[src/rtl/ram_port_arbiter_pkg.sv]
// Shared types for the RAM port arbiter: RAM word, RAM handshake state and arbiter FSM state.
package ram_port_arbiter_pkg;

   typedef logic [31:0] word_t;

   typedef enum logic [1:0] {
      FREE   = 2'b00,
      BUSY   = 2'b01,
      ACCESS = 2'b10,
      ERROR  = 2'b11
   } ramstate_t;

   typedef enum logic {
      ARB_IDLE = 1'b0,
      ARB_BUSY = 1'b1
   } arb_state_t;

endpackage

[src/rtl/ram_port_arbiter_rr_picker.sv]
// Rotating-priority encoder: returns the first asserted request scanning ptr, ptr+1, ... (mod NREQ).
module rr_picker #(
   parameter  int NREQ = 4,
   localparam int IW   = $clog2(NREQ)
) (
   input  logic [NREQ-1:0] req,
   input  logic [IW-1:0]   ptr,
   output logic [IW-1:0]   gnt_idx,
   output logic            any
);

   // One extra bit so ptr + offset never overflows before the explicit wrap.
   localparam logic [IW:0] NREQ_W = (IW+1)'(NREQ);

   logic [IW:0]   sum;
   logic [IW-1:0] idx;

   always_comb begin
      // NOTE: every variable gets a default first so no path leaves it unassigned (no latch).
      gnt_idx = '0;
      any     = 1'b0;
      sum     = '0;
      idx     = '0;
      for (int k = 0; k < NREQ; k++) begin
         if (!any) begin
            sum = {1'b0, ptr} + (IW+1)'(k);
            if (sum >= NREQ_W) begin
               sum = sum - NREQ_W;
            end
            idx = sum[IW-1:0];
            if (req[idx]) begin
               any     = 1'b1;
               gnt_idx = idx;
            end
         end
      end
   end

endmodule

[src/rtl/ram_port_arbiter.sv]
// Round-robin arbiter sharing one RAM port among NREQ requesters, with burst lock,
// per-transaction timeout watchdog and a sticky error flag.
module ram_port_arbiter
   import ram_port_arbiter_pkg::*;
#(
   parameter  int NREQ    = 4,
   parameter  int TIMEOUT = 64,
   localparam int IW      = $clog2(NREQ),
   localparam int CW      = $clog2(TIMEOUT+1)
) (
   input  logic                   CLK,
   input  logic                   RST,
   input  logic [NREQ-1:0]        req_ren,
   input  logic [NREQ-1:0]        req_wen,
   input  logic [NREQ-1:0]        req_lock,
   input  logic [NREQ-1:0][31:0]  req_addr,
   input  logic [NREQ-1:0][31:0]  req_store,
   output logic [NREQ-1:0]        req_wait,
   output logic [NREQ-1:0][31:0]  req_load,
   output logic                   ramREN,
   output logic                   ramWEN,
   output logic [31:0]            ramaddr,
   output logic [31:0]            ramstore,
   input  logic [31:0]            ramload,
   input  ramstate_t              ramstate,
   output logic [IW-1:0]          grant_id,
   output logic                   err_flag
);

   arb_state_t      state;
   logic [IW-1:0]   ptr;
   logic [IW-1:0]   ptr_next;
   logic [CW-1:0]   cnt;
   logic [IW-1:0]   pick_idx;
   logic            pick_any;
   logic            g_active;
   logic            g_access;
   logic            timeout_hit;
   logic [NREQ-1:0] active;

   assign active      = req_ren | req_wen;
   assign g_active    = active[grant_id];
   assign g_access    = (ramstate == ACCESS);
   assign timeout_hit = (cnt == CW'(TIMEOUT-1)) && !g_access;
   // The just-served requester drops to lowest priority.
   assign ptr_next    = (grant_id == IW'(NREQ-1)) ? '0 : grant_id + IW'(1);

   rr_picker #(.NREQ(NREQ)) u_picker (
      .req     (active),
      .ptr     (ptr),
      .gnt_idx (pick_idx),
      .any     (pick_any)
   );

   // NOTE: registered state uses non-blocking assignments so all updates see pre-edge values.
   always_ff @(posedge CLK) begin
      if (RST) begin
         state    <= ARB_IDLE;
         ptr      <= '0;
         grant_id <= '0;
         cnt      <= '0;
         err_flag <= 1'b0;
      end else begin
         case (state)
            ARB_IDLE: begin
               if (pick_any) begin
                  grant_id <= pick_idx;
                  cnt      <= '0;
                  state    <= ARB_BUSY;
               end
            end
            ARB_BUSY: begin
               cnt <= cnt + CW'(1);
               if (ramstate == ERROR) begin
                  err_flag <= 1'b1;
                  ptr      <= ptr_next;
                  state    <= ARB_IDLE;
               end else if (timeout_hit) begin
                  err_flag <= 1'b1;
                  ptr      <= ptr_next;
                  state    <= ARB_IDLE;
               end else if (g_access && req_lock[grant_id] && g_active) begin
                  // Burst continues on the next word without an idle bubble.
                  cnt <= '0;
               end else if (g_access || !g_active) begin
                  ptr   <= ptr_next;
                  state <= ARB_IDLE;
               end
            end
            default: state <= ARB_IDLE;
         endcase
      end
   end

   always_comb begin
      ramREN   = 1'b0;
      ramWEN   = 1'b0;
      ramaddr  = '0;
      ramstore = '0;
      req_wait = '1;
      req_load = '0;
      if (state == ARB_BUSY) begin
         ramWEN             = req_wen[grant_id];
         ramREN             = req_ren[grant_id] & ~req_wen[grant_id];
         ramaddr            = req_addr[grant_id];
         ramstore           = req_store[grant_id];
         req_load[grant_id] = ramload;
         req_wait[grant_id] = !g_access;
      end
   end

endmodule

[config.mk]
export PLATFORM = ihp-sg13g2
export DESIGN_NAME = ram_port_arbiter
export DESIGN_NICKNAME = d
export VERILOG_FILES = /design/src/rtl/ram_port_arbiter_pkg.sv /design/src/rtl/ram_port_arbiter_rr_picker.sv /design/src/rtl/ram_port_arbiter.sv
export SDC_FILE = /design/constraint.sdc
export NUM_CORES = 1
export LEC_CHECK = 0
export BUFFER_PORTS_ARGS = -buffer_cell sg13g2_buf_2
export CAP_MARGIN = 20
export CELL_PAD_IN_SITES_DETAIL_PLACEMENT = 1
export CELL_PAD_IN_SITES_GLOBAL_PLACEMENT = 1
export CORE_MARGIN = 20
export CORE_UTILIZATION = 21
export CTS_BUF_LIST = sg13g2_buf_4
export DETAILED_ROUTE_END_ITERATION = 16
export PLACE_DENSITY = 0.81
export SETUP_SLACK_MARGIN = 0.15
export SLEW_MARGIN = 0
export SYNTH_ARGS = -nofsm -noshare
export SYNTH_HDL_FRONTEND = slang
export SYNTH_SLANG_ARGS = --single-unit
[constraint.sdc]
create_clock -name CLK -period 1.2 [get_ports CLK]
set_input_delay 0.06 -clock CLK [delete_from_list [all_inputs] [get_ports CLK]]
set_output_delay 0.06 -clock CLK [all_outputs]
set_load 0.02 [all_outputs]
-- Word level (Yosys, flattened, before mapping)
Index checks and enable logic that the tools add are counted.
- bits in registers: 13
- latch bits: 0
- RAM bits: 0
- ROM bits: 0
- input port bits: 304
- output and inout bits: 201
- logic and storage cells: 118
- memories kept: 0
- add/subtract/negate cells: 9
- multiply operators: 0
- div/mod/pow operators: 0
- order comparisons: 10
- equality and inequality tests: 6
- shifts and indexed selects: 0
- muxes and demuxes: 69
- bitwise logic cells: 7
- reduce and logical (&&, ||, !) cells: 12
- operators with widths (operator ; number):
    32-bit 2-to-1 mux ; 5
    128-bit AND ; 1
    32-bit binary-select mux with 2-bit select ; 2
    128-bit 2-to-1 mux ; 1
    32-bit demux with 2-bit select ; 1
    2-bit 2-to-1 mux ; 19
    7-bit 2-to-1 mux ; 4
    1-bit 2-to-1 mux ; 25
    1-bit binary-select mux with 2-bit select ; 8
    2-bit by 3-bit less-than comparator with 1-bit output, second input constant ; 5
    7-bit one-hot mux with 2 select lines ; 1
    3-bit >= comparator, second input constant ; 3
    4-bit OR ; 2
    2-bit by 1-bit subtractor with 2-bit output, second input constant ; 4
    7-bit by 1-bit adder with 7-bit output, second input constant ; 1
    7-bit by 6-bit == test with 1-bit output, second input constant ; 1
    2-bit by 2-bit adder with 3-bit output, second input constant ; 2
    2-bit == test, second input constant ; 3
    1-bit logical AND ; 4
    4-bit 2-to-1 mux ; 1
    4-bit inverter ; 1
    2-bit AND reduction ; 2
    2-bit by 1-bit adder with 3-bit output, second input constant ; 1
    2-bit by 3-bit >= comparator with 1-bit output, second input constant ; 1
    other kinds (13) ; 15

-- Logic depth before layout (Yosys ltp)
Gate-level depths: netlist of run 1.
- depth after elaboration: 22
- mapped depth: 7
- mapped depth without buffers: 5

-- Hierarchy
A second synthesis of run 1 with hierarchy kept.
- cell total of the unflattened synthesis: 455
- area, all modules: 6350.4 µm²
- modules (own cells, without submodules) (module ; instances ; cells an instance ; area an instance (µm²)):
    ram_port_arbiter ; 1 ; 441 ; 6214.3
    rr_picker ; 1 ; 14 ; 136.1

-- Worst setup path before layout of run 1
Ideal clock, no wire load.
- path kind: register to output
- from: reg grant_id[0]
- to: out ramaddr[0]
- arrival time: 1.178 ns
- required time: 1.140 ns
- path slack: -0.038 ns
- stages on the path, launching flop included: 5
- buffers on the path: 2
- path through: dfrbpq_1 buf_4 buf_1 mux4_1 and2_1
- longest elaborated chain between the ends: 3
- RTL lines (what ; RTL line ; text):
    from (decl) ; ram_port_arbiter.sv:26 ; output logic [IW-1:0] grant_id,
    from (signal assigned) ; ram_port_arbiter.sv:67 ; grant_id <= pick_idx;
    32-bit binary-select mux with 2-bit select ; ram_port_arbiter.sv:105 ; ramaddr = req_addr[grant_id];
    32-bit 2-to-1 mux (not written as such) ; ram_port_arbiter.sv:105 ;
    32-bit 2-to-1 mux ; ram_port_arbiter.sv:102 ; if (state == ARB_BUSY) begin
    to (decl) ; ram_port_arbiter.sv:22 ; output logic [31:0] ramaddr,
No other way between the ends. The select of a mux whose other input is x is not followed.

-- Worst setup path in the final report of run 1
- from: reg grant_id[1]
- to: reg ptr[0]
- longest elaborated chain between the ends: 6
- elaborated cells on any way between the ends: 17
- RTL lines (what ; RTL line ; text):
    1-bit binary-select mux with 2-bit select, or another cell as far along ; ram_port_arbiter.sv:82 ; end else if (g_access && req_lock[grant_id] && g_active) begin
    1-bit 2-to-1 mux (not written as such), or another cell as far along ; ram_port_arbiter.sv:82 ;
    1-bit logical AND, or another cell as far along (2 in series) ; ram_port_arbiter.sv:82 ;
    3-bit != test (no source line), or another cell as far along ; n/a ;
    3-bit AND reduction (no source line) / 2-bit 2-to-1 mux (equally long branches) ; n/a ;
    to (signal assigned) ; ram_port_arbiter.sv:76 ; ptr <= ptr_next;
    to (signal assigned) ; ram_port_arbiter.sv:80 ; ptr <= ptr_next;
    to (signal assigned) ; ram_port_arbiter.sv:86 ; ptr <= ptr_next;
    to (decl) ; ram_port_arbiter.sv:31 ; logic [IW-1:0] ptr;
Parallel ways exist; a longest one is shown, timed or not. The select of a mux whose other input is x is not followed.
A chain may end at the register's enable or synchronous reset.

==> flow_summary.toml, run 1 <==
[critical_path]
r2r-start = "grant_id[1]$_SDFFE_PP0P_"
startpoint_type = "register"
arrival_ns = 1.27
worst-endpoint-required_ns = 1.26
critPathMostFrequentCell = "mux2_1"
r2r_end = "ptr[0]$_SDFFE_PP0P_"
cpMaxStageDelayCell = "dfrbpq_2"
reg2regPathDepth = 5
crit_chain = "buf_8 -> mux2_1 -> a221oi_1 -> a21o_2 -> mux2_1"
critPathMaxStageDelay_ns = 0.23
path_class = "register to register"
end_kind = "register"
r2r_slack_ns = -0.007
cp_max_fo = 4

[layout]
drive_gt1_share_pct = 63.6
area_delta_synth_final_pct = 113
fin_cells = 1032
finalCoreUtilization_pct = 46.5
diodes = 0
final_area_um2 = 13300
nFillCells = 2101
nNetsFinal = 1337

[drt]
drt_iter0_markers = 293
first_pass_iters = 4
drt_wl_total_um = 41000
wl_per_cell_um = 39.7
num_vias = 5681
drc = 0
avgViaCountPerCell = 5.50
drtAntennaViolNets = 0

[sta]
setup_violations = 1
rsz0062_at_grt = "true"
drv_fanout = 0
slew_viol_final = 0
period_minus_slack_ns = 1.21
setup_slack_ns = -0.00697
skew_ns = 0.00332
max_freq_mhz = 829
finalHoldViolations = 0
tightest_slew_ns = 0.243
slew_headroom_pct = 90.3
fin_crit_sh_pct = 101

[global_route]
grt_overflow = 0
grt_max_degree = 9
top_usage_layer = "Metal2"
use_metal3_pct = 17.6
grt_use_metal4_pct = 0.197
use_metal2_pct = 27.7
grt_antenna_before_repair = 0
grt_pass1_vias = 5937
grt_usage_pct = 11.1
grt_pass1_wl_um = 54100

[die]
ioPinCount = 505
coreArea_um2 = 28600
start_util_pct = 21.8
die-height_um = 212
tap_cells = 0
design.die.area_um2 = 45100
die_w_um = 212
std_cell_rows = 44

[clock_network]
clkTransAtPathRegs_ns = 0.05
cts.sinks = 13
cts-htree-levels = 1
cts_tree = "built"
ctsRootBufferMaster = "buf_4"
clk_latency_ns = 0.18
cts_made_buffers = 3
hold_buffers = 0
cts_buffer_depth = 2

[logic_synthesis]
synth_top_area_share_pct = 40.3
yosys_warnings = 1
ys.flop_type = "dfrbpq_1"
yosysMostFrequentCell = "nor2_1"
synth_largest_area_cell = "mux4_1"
synthTopCellsByArea = "mux4_1, nor2_1, and2_1, dfrbpq_1, buf_1"
syn-instance-count = 448
ys_ff_latch = 13
netlist_area_um2 = 6240
ys_top_cells_by_count = "nor2_1, and2_1, mux4_1, buf_1, nand2_1"
syn_area_per_cell_um2 = 13.9
synth-seq-area-share_pct = 10.2
yosysUniqueCellTypes = 28

[pwr]
powerDensity_nw_per_um2 = 282
ir_worst_vdd_v = 0.00425
power.leakage_nw = 980

[placement]
dpl_worst_slack_ns = 0.0545
hpwl_um = 35600
io_buffers = 504
placed_cell_area_um2 = 11400
gp_congestion = 0.648
dpl.cell_count = 1005

[worst_hold_path]
hold_end = "ptr[1]$_SDFFE_PP0P_"
hold_depth = 2
worst_hold_startpoint = "RST"
hp-class = "input pin to register"

[outcome]
status = "finished with violations"
violations = "setup timing"

[flow_run]
max_cap_violations = 0
==> power breakdown <==
| group | switching (mW) | internal [mW] |
|---|---|---|
| Clock | 0.100 | 0.0950 |
| Sequential | 0.0176 | 0.618 |
| Combinational | 1.21 | 1.70 |
| Total | 1.33 | 2.41 |
==> worst max-delay path: cells and delay by family, from the launching register on <==
| kind | cells | cell delay, ns |
|---|---|---|
| compound gates | 2 | 0.43 |
| mux | 2 | 0.33 |
| flops | 1 | 0.23 |
| buf+inv | 1 | 0.09 |
==> sequential cells by signal, summed over array words and instances, names as in the netlist <==
register,count
state,1
ptr,2
grant_id,2
err_flag,1
cnt,7
==> final cells by class <==
cell class	count	area [um^2]	area share [%]
inverters	4	21.8	0.164
clock buffers	3	43.5	0.328
flip-flops and latches	13	646	4.86
repair buffers	617	7060	53.2
tie cells	13	94.3	0.710
multi-input cells	381	5410	40.7
clock inverters	1	5.44	0.0410
==> worst max-delay path by stage <==
stage | startpoint | end | slack, ns | cells past startpoint
2_1_floorplan | cnt[0]$_SDFFE_PP0P_ | ptr[0]$_SDFFE_PP0P_ | 0.03 | 7
3_3_place_gp | grant_id[1]$_SDFFE_PP0P_ | ramaddr[12] | 0.1 | 6
3_5_place_dp | grant_id[1]$_SDFFE_PP0P_ | ramaddr[12] | 0.05 | 6
4_1_cts | grant_id[1]$_SDFFE_PP0P_ | ramaddr[12] | 0.02 | 6
5_1_grt | grant_id[1]$_SDFFE_PP0P_ | ptr[0]$_SDFFE_PP0P_ | -0.05 | 5
6_report | grant_id[1]$_SDFFE_PP0P_ | ptr[0]$_SDFFE_PP0P_ | -0.007 | 5
==> cell families (layout without fill, tap and decap cells) <==
group,count (synthesis),after routing,share of synthesized area [%]
other,1,13,0.116
muxes,70,70,41.5
buffers and inverters,53,625,7.01
DFF,13,13,10.2
and+or+nand+nor,290,290,37.7
xor gates and xnor gates,1,1,0.233
AOI/OAI and AO/OA,20,20,3.26
==> cell usage in the layout (no fill, tap or decap), types with 6 or more instances in the layout <==
master | synthesis | layout
buf_2 | 7 | 479
nor2_1 | 142 | 128
buf_8 | 2 | 80
mux4_1 | 66 | 66
and2_1 | 71 | 57
buf_1 | 38 | 36
nand2_2 | 0 | 26
buf_4 | 2 | 17
nor2_2 | 0 | 14
and2_2 | 0 | 14
tiehi | 1 | 13
nand2_1 | 37 | 11
o21ai_1 | 9 | 9
dfrbpq_1 | 13 | 8
buf_16 | 0 | 8
nand2b_1 | 7 | 6
nand3_1 | 6 | 6
a21oi_1 | 7 | 6
==> per-layer routing <==
layer	part of all wire [%]	wire length, um
Metal5	0.015	6
Metal4	2.3	924
Metal3	44	18100
Metal2	54	22000
==> stage by stage <==
stage | hold WS, ns | setup TNS [ns] | power, mW
after detailed placement | 0.231 | 0 | 2.90
after global placement | 0.231 | 0 | 2.86
after CTS | 0.0368 | 0 | 3.55
after floorplan | 0.247 | 0 | 1.95
final | 0.0341 | -0.00697 | 3.75
after global routing | 0.0376 | -0.667 | 3.92
==> timing repair <==
item / in CTS / in global routing
endpoints found under the setup margin: 207 / 209
gates cloned: 0 / 0
pin swaps: 8 / 9
setup buffers: 16 / 7
hold endpoints to repair: 0 / 0
resized for setup: 143 / 85
No activity file was read; power rests on OpenSTA's default activity.
==> inputs of run 2 (changes only) <==
--- a/config.mk
+++ b/config.mk
@@ -5,15 +5,16 @@
 export SDC_FILE = /design/constraint.sdc
 export NUM_CORES = 1
 export LEC_CHECK = 0
+export ABC_AREA = 1
 export BUFFER_PORTS_ARGS = -buffer_cell sg13g2_buf_2
 export CAP_MARGIN = 20
 export CELL_PAD_IN_SITES_DETAIL_PLACEMENT = 1
 export CELL_PAD_IN_SITES_GLOBAL_PLACEMENT = 1
 export CORE_MARGIN = 20
-export CORE_UTILIZATION = 21
+export CORE_UTILIZATION = 18
 export CTS_BUF_LIST = sg13g2_buf_4
 export DETAILED_ROUTE_END_ITERATION = 16
-export PLACE_DENSITY = 0.81
+export PLACE_DENSITY = 0.83
 export SETUP_SLACK_MARGIN = 0.15
 export SLEW_MARGIN = 0
 export SYNTH_ARGS = -nofsm -noshare
==> flow_summary.toml, run 2 <==
[layout]
largest_reg_flops = 7
drive_gt1_share_pct = 67.3
final_area_um2 = 15300
reg_top3 = "cnt: 7 flops, grant_id: 2 flops, ptr: 2 flops"
layout_common_cells = "buf_2, a22oi_1, buf_8, nor2_2, nor2_1"
largest-register = "cnt"
area_delta_synth_final_pct = 185
nFillCells = 2129
final_common_cell = "buf_2"
nNetsFinal = 1496
diodes = 0

[flow_run]
max_cap_violations = 0

[drt]
drc = 0
first_pass_iters = 5
drtAntennaViolNets = 0
num_vias = 7091
drt_iter0_markers = 601
wl_per_cell_um = 39.6
drt_wl_total_um = 47200
avgViaCountPerCell = 5.95

[pwr]
ir_worst_vdd_v = 0.00449
internal-power_mw = 2.81
switching_share_pct = 41.1
pwr-share-seq_pct = 13.7
power_mw = 4.77
power.leakage_nw = 947
pwr-share-clk_pct = 4.1
switching_power_mw = 1.96
comb_power_share_pct = 82.2
powerDensity_nw_per_um2 = 311

[clock_network]
cts_buffer_depth = 2
cts.sinks = 13
cts-htree-levels = 1
cts_tree = "built"
clkTransAtPathRegs_ns = 0.05
ctsRootBufferMaster = "buf_4"
clk_latency_ns = 0.18
cts_made_buffers = 3

[worst_hold_path]
hp-class = "input pin to register"

[die]
ioPinCount = 505
start_util_pct = 18.3
std_cell_rows = 45
design.die.area_um2 = 45400
tap_cells = 0
die_w_um = 213
coreArea_um2 = 29400
die-height_um = 213

[critical_path]
critical_path_buf_inv_count = 7
path_class = "register to output pin"
cpMaxStageDelayCell = "dfrbpq_2"
critPathMostFrequentCell = "buf_8"
crit_chain = "inv_2 -> nand2_2 -> buf_1 -> buf_8 -> buf_8 -> buf_8 -> buf_8 -> nor2_1 -> buf_2"
arrival_ns = 1.21
end_kind = "output pin"
startpoint_type = "register"
critPathMaxStageDelay_ns = 0.23
crit_family = "buffers and inverters"
cp_max_fo = 8
worst-endpoint-required_ns = 1.14

[global_route]
grt_pass1_wl_um = 57000
grt_max_degree = 9
grt_antenna_before_repair = 0
grt_overflow = 0
grt_usage_pct = 11.6
grt_pass1_vias = 6585

[sta]
tightest_slew_ns = 0.211
slew_headroom_pct = 91.6
slew_viol_final = 0
drv_fanout = 0
setup_slack_ns = -0.0674
skew_ns = 0.00367
fin_hold_ws_ns = 0.0800
period_minus_slack_ns = 1.27
rsz0062_at_grt = "true"
max_freq_mhz = 789
fin_crit_sh_pct = 106
finalHoldViolations = 0
setup_violations = 25

[logic_synthesis]
syn-instance-count = 559
netlist_area_um2 = 5390
synthTopCellsByArea = "a22oi_1, nor2_1, a21oi_1, dfrbpq_1, nand2_1"
yosysMostFrequentCell = "nor2_1"
synth-seq-area-share_pct = 11.8
syn_area_per_cell_um2 = 9.64
yosysUniqueCellTypes = 26
synth_largest_area_cell = "a22oi_1"
ys_top_cells_by_count = "nor2_1, a22oi_1, a21oi_1, nand2_1, buf_1"
synth_top_area_share_pct = 26.6
ys_ff_latch = 13
ys.flop_type = "dfrbpq_1"
yosys_warnings = 1

[placement]
io_buffers = 504
gp_congestion = 0.641
placed_cell_area_um2 = 10500
hpwl_um = 35700

[outcome]
violations = "setup timing"
status = "finished with violations"
[run 2: cell types whose count changed in the layout (fill, tap and decap cells not counted), sizes merged, moves of 37 or more]
cell,delta
a22oi,+132
and2,-69
mux4,-66
a21oi,+65
buf,+57
nand2,+37
[run 2: per-stage QoR]
| stage | setup slack, ns | utilization [%] | TNS [ns] | std cells |
|---|---|---|---|---|
| after floorplan | 0.149 | - | 0 | 571 |
| after global routing | -0.156 | 52.2 | -7.50 | 1191 |
| final | -0.0674 | 52.2 | -0.516 | 1191 |
| after detailed placement | -0.0926 | 35.8 | -1.42 | 1120 |
| after CTS | 0.00227 | 43.4 | 0 | 1151 |
| after global placement | -0.0435 | 35.8 | -0.239 | 1120 |
[run 2: power by group through the flow]
stage | combinational [mW] | sequential, mW | clock, mW
2_1_floorplan | 1.15 | 0.654 | 0
4_1_cts | 3.03 | 0.651 | 0.203
6_report | 3.92 | 0.652 | 0.197
5_1_grt | 4.11 | 0.655 | 0.223
3_3_place_gp | 2.31 | 0.655 | 0
3_5_place_dp | 2.36 | 0.658 | 0
[run 2: worst paths after layout]
check / start / end / slack [ns] / cells past startpoint
max: grant_id[0]$_SDFFE_PP0P_ / req_load[86] / -0.07 / 9
min: RST / cnt[6]$_SDFFE_PP0P_ / 0.08 / 2
max reg2reg: grant_id[0]$_SDFFE_PP0P_ / ptr[0]$_SDFFE_PP0P_ / -0.05 / 11
min reg2reg: err_flag$_SDFFE_PP0P_ / err_flag$_SDFFE_PP0P_ / 0.31 / 2
[run 2: kinds of logic after synthesis]
kind of cell           share of synthesized area (%)
flip-flops                                      11.8
AND/OR/NAND/NOR                                 34.8
XOR/XNOR                                       0.809
buffers and inverters                           11.2
other                                          0.135
AO/OA/AOI/OAI                                   41.2
[run 2: final cells by class]
cell class | instances | area (um^2) | share of cell area, %
inverter | 21 | 198 | 1.29
sequential | 13 | 646 | 4.21
clock inverter | 1 | 5.44 | 0.0355
clock buffer | 3 | 43.5 | 0.284
timing repair buffer | 674 | 9670 | 63.0
multi-input combinational | 466 | 4690 | 30.5
tie | 13 | 94.3 | 0.615
[run 2: per-layer routing]
layer | wire [um] | vias up | global-route usage [%] | share of wire [%]
Metal4 | 2790 | 4 | 0.394 | 5.9
Metal3 | 18900 | 327 | 16.9 | 40
Metal1 | - | 3250 | - | -
Metal5 | 13 | - | 0 | 0.028
Metal2 | 25500 | 3510 | 30.6 | 54
[run 2: repair_timing]
action                                 CTS  global route
setup endpoints to repair              210           209
endpoints found under the hold margin    0             0
gates resized for setup                272           216
setup buffers                           27            40
hold buffers                             0             0
pin swaps                               58            96
==> inputs of run 3 (changes only) <==
--- a/config.mk
+++ b/config.mk
@@ -11,10 +11,10 @@
 export CELL_PAD_IN_SITES_DETAIL_PLACEMENT = 1
 export CELL_PAD_IN_SITES_GLOBAL_PLACEMENT = 1
 export CORE_MARGIN = 20
-export CORE_UTILIZATION = 18
+export CORE_UTILIZATION = 20
 export CTS_BUF_LIST = sg13g2_buf_4
 export DETAILED_ROUTE_END_ITERATION = 16
-export PLACE_DENSITY = 0.83
+export PLACE_DENSITY = 0.87
 export SETUP_SLACK_MARGIN = 0.15
 export SLEW_MARGIN = 0
 export SYNTH_ARGS = -nofsm -noshare
==> constraint.sdc (replaced) <==
create_clock -name CLK -period 1.18 [get_ports CLK]
set_input_delay 0.059 -clock CLK [delete_from_list [all_inputs] [get_ports CLK]]
set_output_delay 0.059 -clock CLK [all_outputs]
set_load 0.02 [all_outputs]
==> flow_summary.toml, run 3 (synthesis results as in run 2) <==
[layout]
final_common_cell = "buf_2"
diodes = 0
largest-register = "cnt"
nNetsFinal = 1476
largest_reg_flops = 7
drive_gt1_share_pct = 69.2
fin_cells = 1171
reg_top3 = "cnt: 7 flops, grant_id: 2 flops, ptr: 2 flops"
layout_common_cells = "buf_2, buf_8, nor2_2, a22oi_1, a21oi_1"
area_delta_synth_final_pct = 182

[die]
die-height_um = 204
coreArea_um2 = 26000
design.die.area_um2 = 41700
std_cell_rows = 42
die_w_um = 204
ioPinCount = 505
start_util_pct = 20.7
tap_cells = 0

[placement]
hpwl_um = 35700
dpl.cell_count = 1118
io_buffers = 504
dpl_worst_slack_ns = -0.0231
gp_congestion = 0.714

[drt]
drt_iter0_markers = 523
first_pass_iters = 4
drt_wl_total_um = 50600
wl_per_cell_um = 43.2
drc = 0
avgViaCountPerCell = 6.24
num_vias = 7311
drtAntennaViolNets = 0

[clock_network]
cts_tree = "built"
clk_latency_ns = 0.19
cts.sinks = 13
cts_made_buffers = 3
hold_buffers = 0
cts_buffer_depth = 2
cts-htree-levels = 1
ctsRootBufferMaster = "buf_4"
clkTransAtPathRegs_ns = 0.06

[flow_run]
max_cap_violations = 0

[sta]
setup_slack_ns = -0.160
fin_crit_sh_pct = 114
slew_headroom_pct = 90.2
finalHoldViolations = 0
slew_viol_final = 0
setup_violations = 144
drv_fanout = 0
finalSetupTns_ns = -5.48
period_minus_slack_ns = 1.34
tightest_slew_ns = 0.245
max_freq_mhz = 746
skew_ns = 0.00665
rsz0062_at_grt = "true"

[pwr]
ir_worst_vdd_v = 0.0228
powerDensity_nw_per_um2 = 332
power_mw = 5.04
power.leakage_nw = 748

[critical_path]
path_class = "register to output pin"
end_kind = "output pin"
cp_max_fo = 6
arrival_ns = 1.28
worst-endpoint-required_ns = 1.12
startpoint_type = "register"

[global_route]
grt_max_degree = 9
grt_pass1_wl_um = 59800
grt_overflow = 0
grt_antenna_before_repair = 0
grt_pass1_vias = 6571
grt_usage_pct = 13.2

[worst_hold_path]
hp-class = "input pin to register"

[outcome]
status = "finished with violations"
violations = "setup timing"
## run 3: layout make-up
| type | count | area (um^2) |
|---|---|---|
| Tie cell | 13 | 94.3 |
| Sequential cell | 13 | 642 |
| Timing Repair Buffer | 654 | 9450 |
| Inverter | 21 | 154 |
| Clock inverter | 1 | 5.44 |
| Multi-Input combinational cell | 466 | 4790 |
| Clock buffer | 3 | 43.5 |
| Fill cell | 1846 | 10800 |
## run 3: path summary, 6_finish.rpt
check | from | end | slack, ns | cells after the start
setup / recovery | grant_id[1]$_SDFFE_PP0P_ | ramaddr[6] | -0.16 | 9
hold / removal | RST | cnt[6]$_SDFFE_PP0P_ | 0.07 | 2
setup reg to reg | grant_id[1]$_SDFFE_PP0P_ | ptr[1]$_SDFFE_PP0P_ | -0.16 | 12
hold reg to reg | err_flag$_SDFFE_PP0P_ | err_flag$_SDFFE_PP0P_ | 0.32 | 2
## run 3: repair_timing
action | in CTS | in global routing
pin swaps | 41 | 66
gates resized for setup | 343 | 155
setup buffers | 26 | 23
endpoints found under the setup margin | 210 | 209
gates cloned | 0 | 0
## run 3: metrics by stage
stage	util [%]	cell area [um^2]	hold WS [ns]
final	58.4	15200	0.0694
after global placement	40.4	10500	0.261
after detailed placement	40.4	10500	0.266
after floorplan	-	5480	0.254
after CTS	51.6	13400	0.0710
after global routing	58.4	15200	0.0767
## run 3: power breakdown
group | internal (mW) | switching, mW | total, mW
combinational | 2.22 | 1.94 | 4.15
sequential | 0.634 | 0.0288 | 0.663
clock | 0.0971 | 0.120 | 0.218
## run 3: metal layers
layer	track usage [%]	vias up	wire, um
Metal3	19.7	420	20200
Metal1	-	3206	-
Metal5	0	-	91
Metal2	34.4	3675	26800
Metal4	0.327	10	3390
## run 3: critical path: stages, from the launching register on
cell	delay, ns
dfrbpq_2	0.24
buf_8	0.09
nand2_2	0.09
inv_4	0.07
buf_16	0.09
buf_8	0.07
buf_16	0.06
a22oi_1	0.08
a21oi_1	0.14
buf_4	0.16
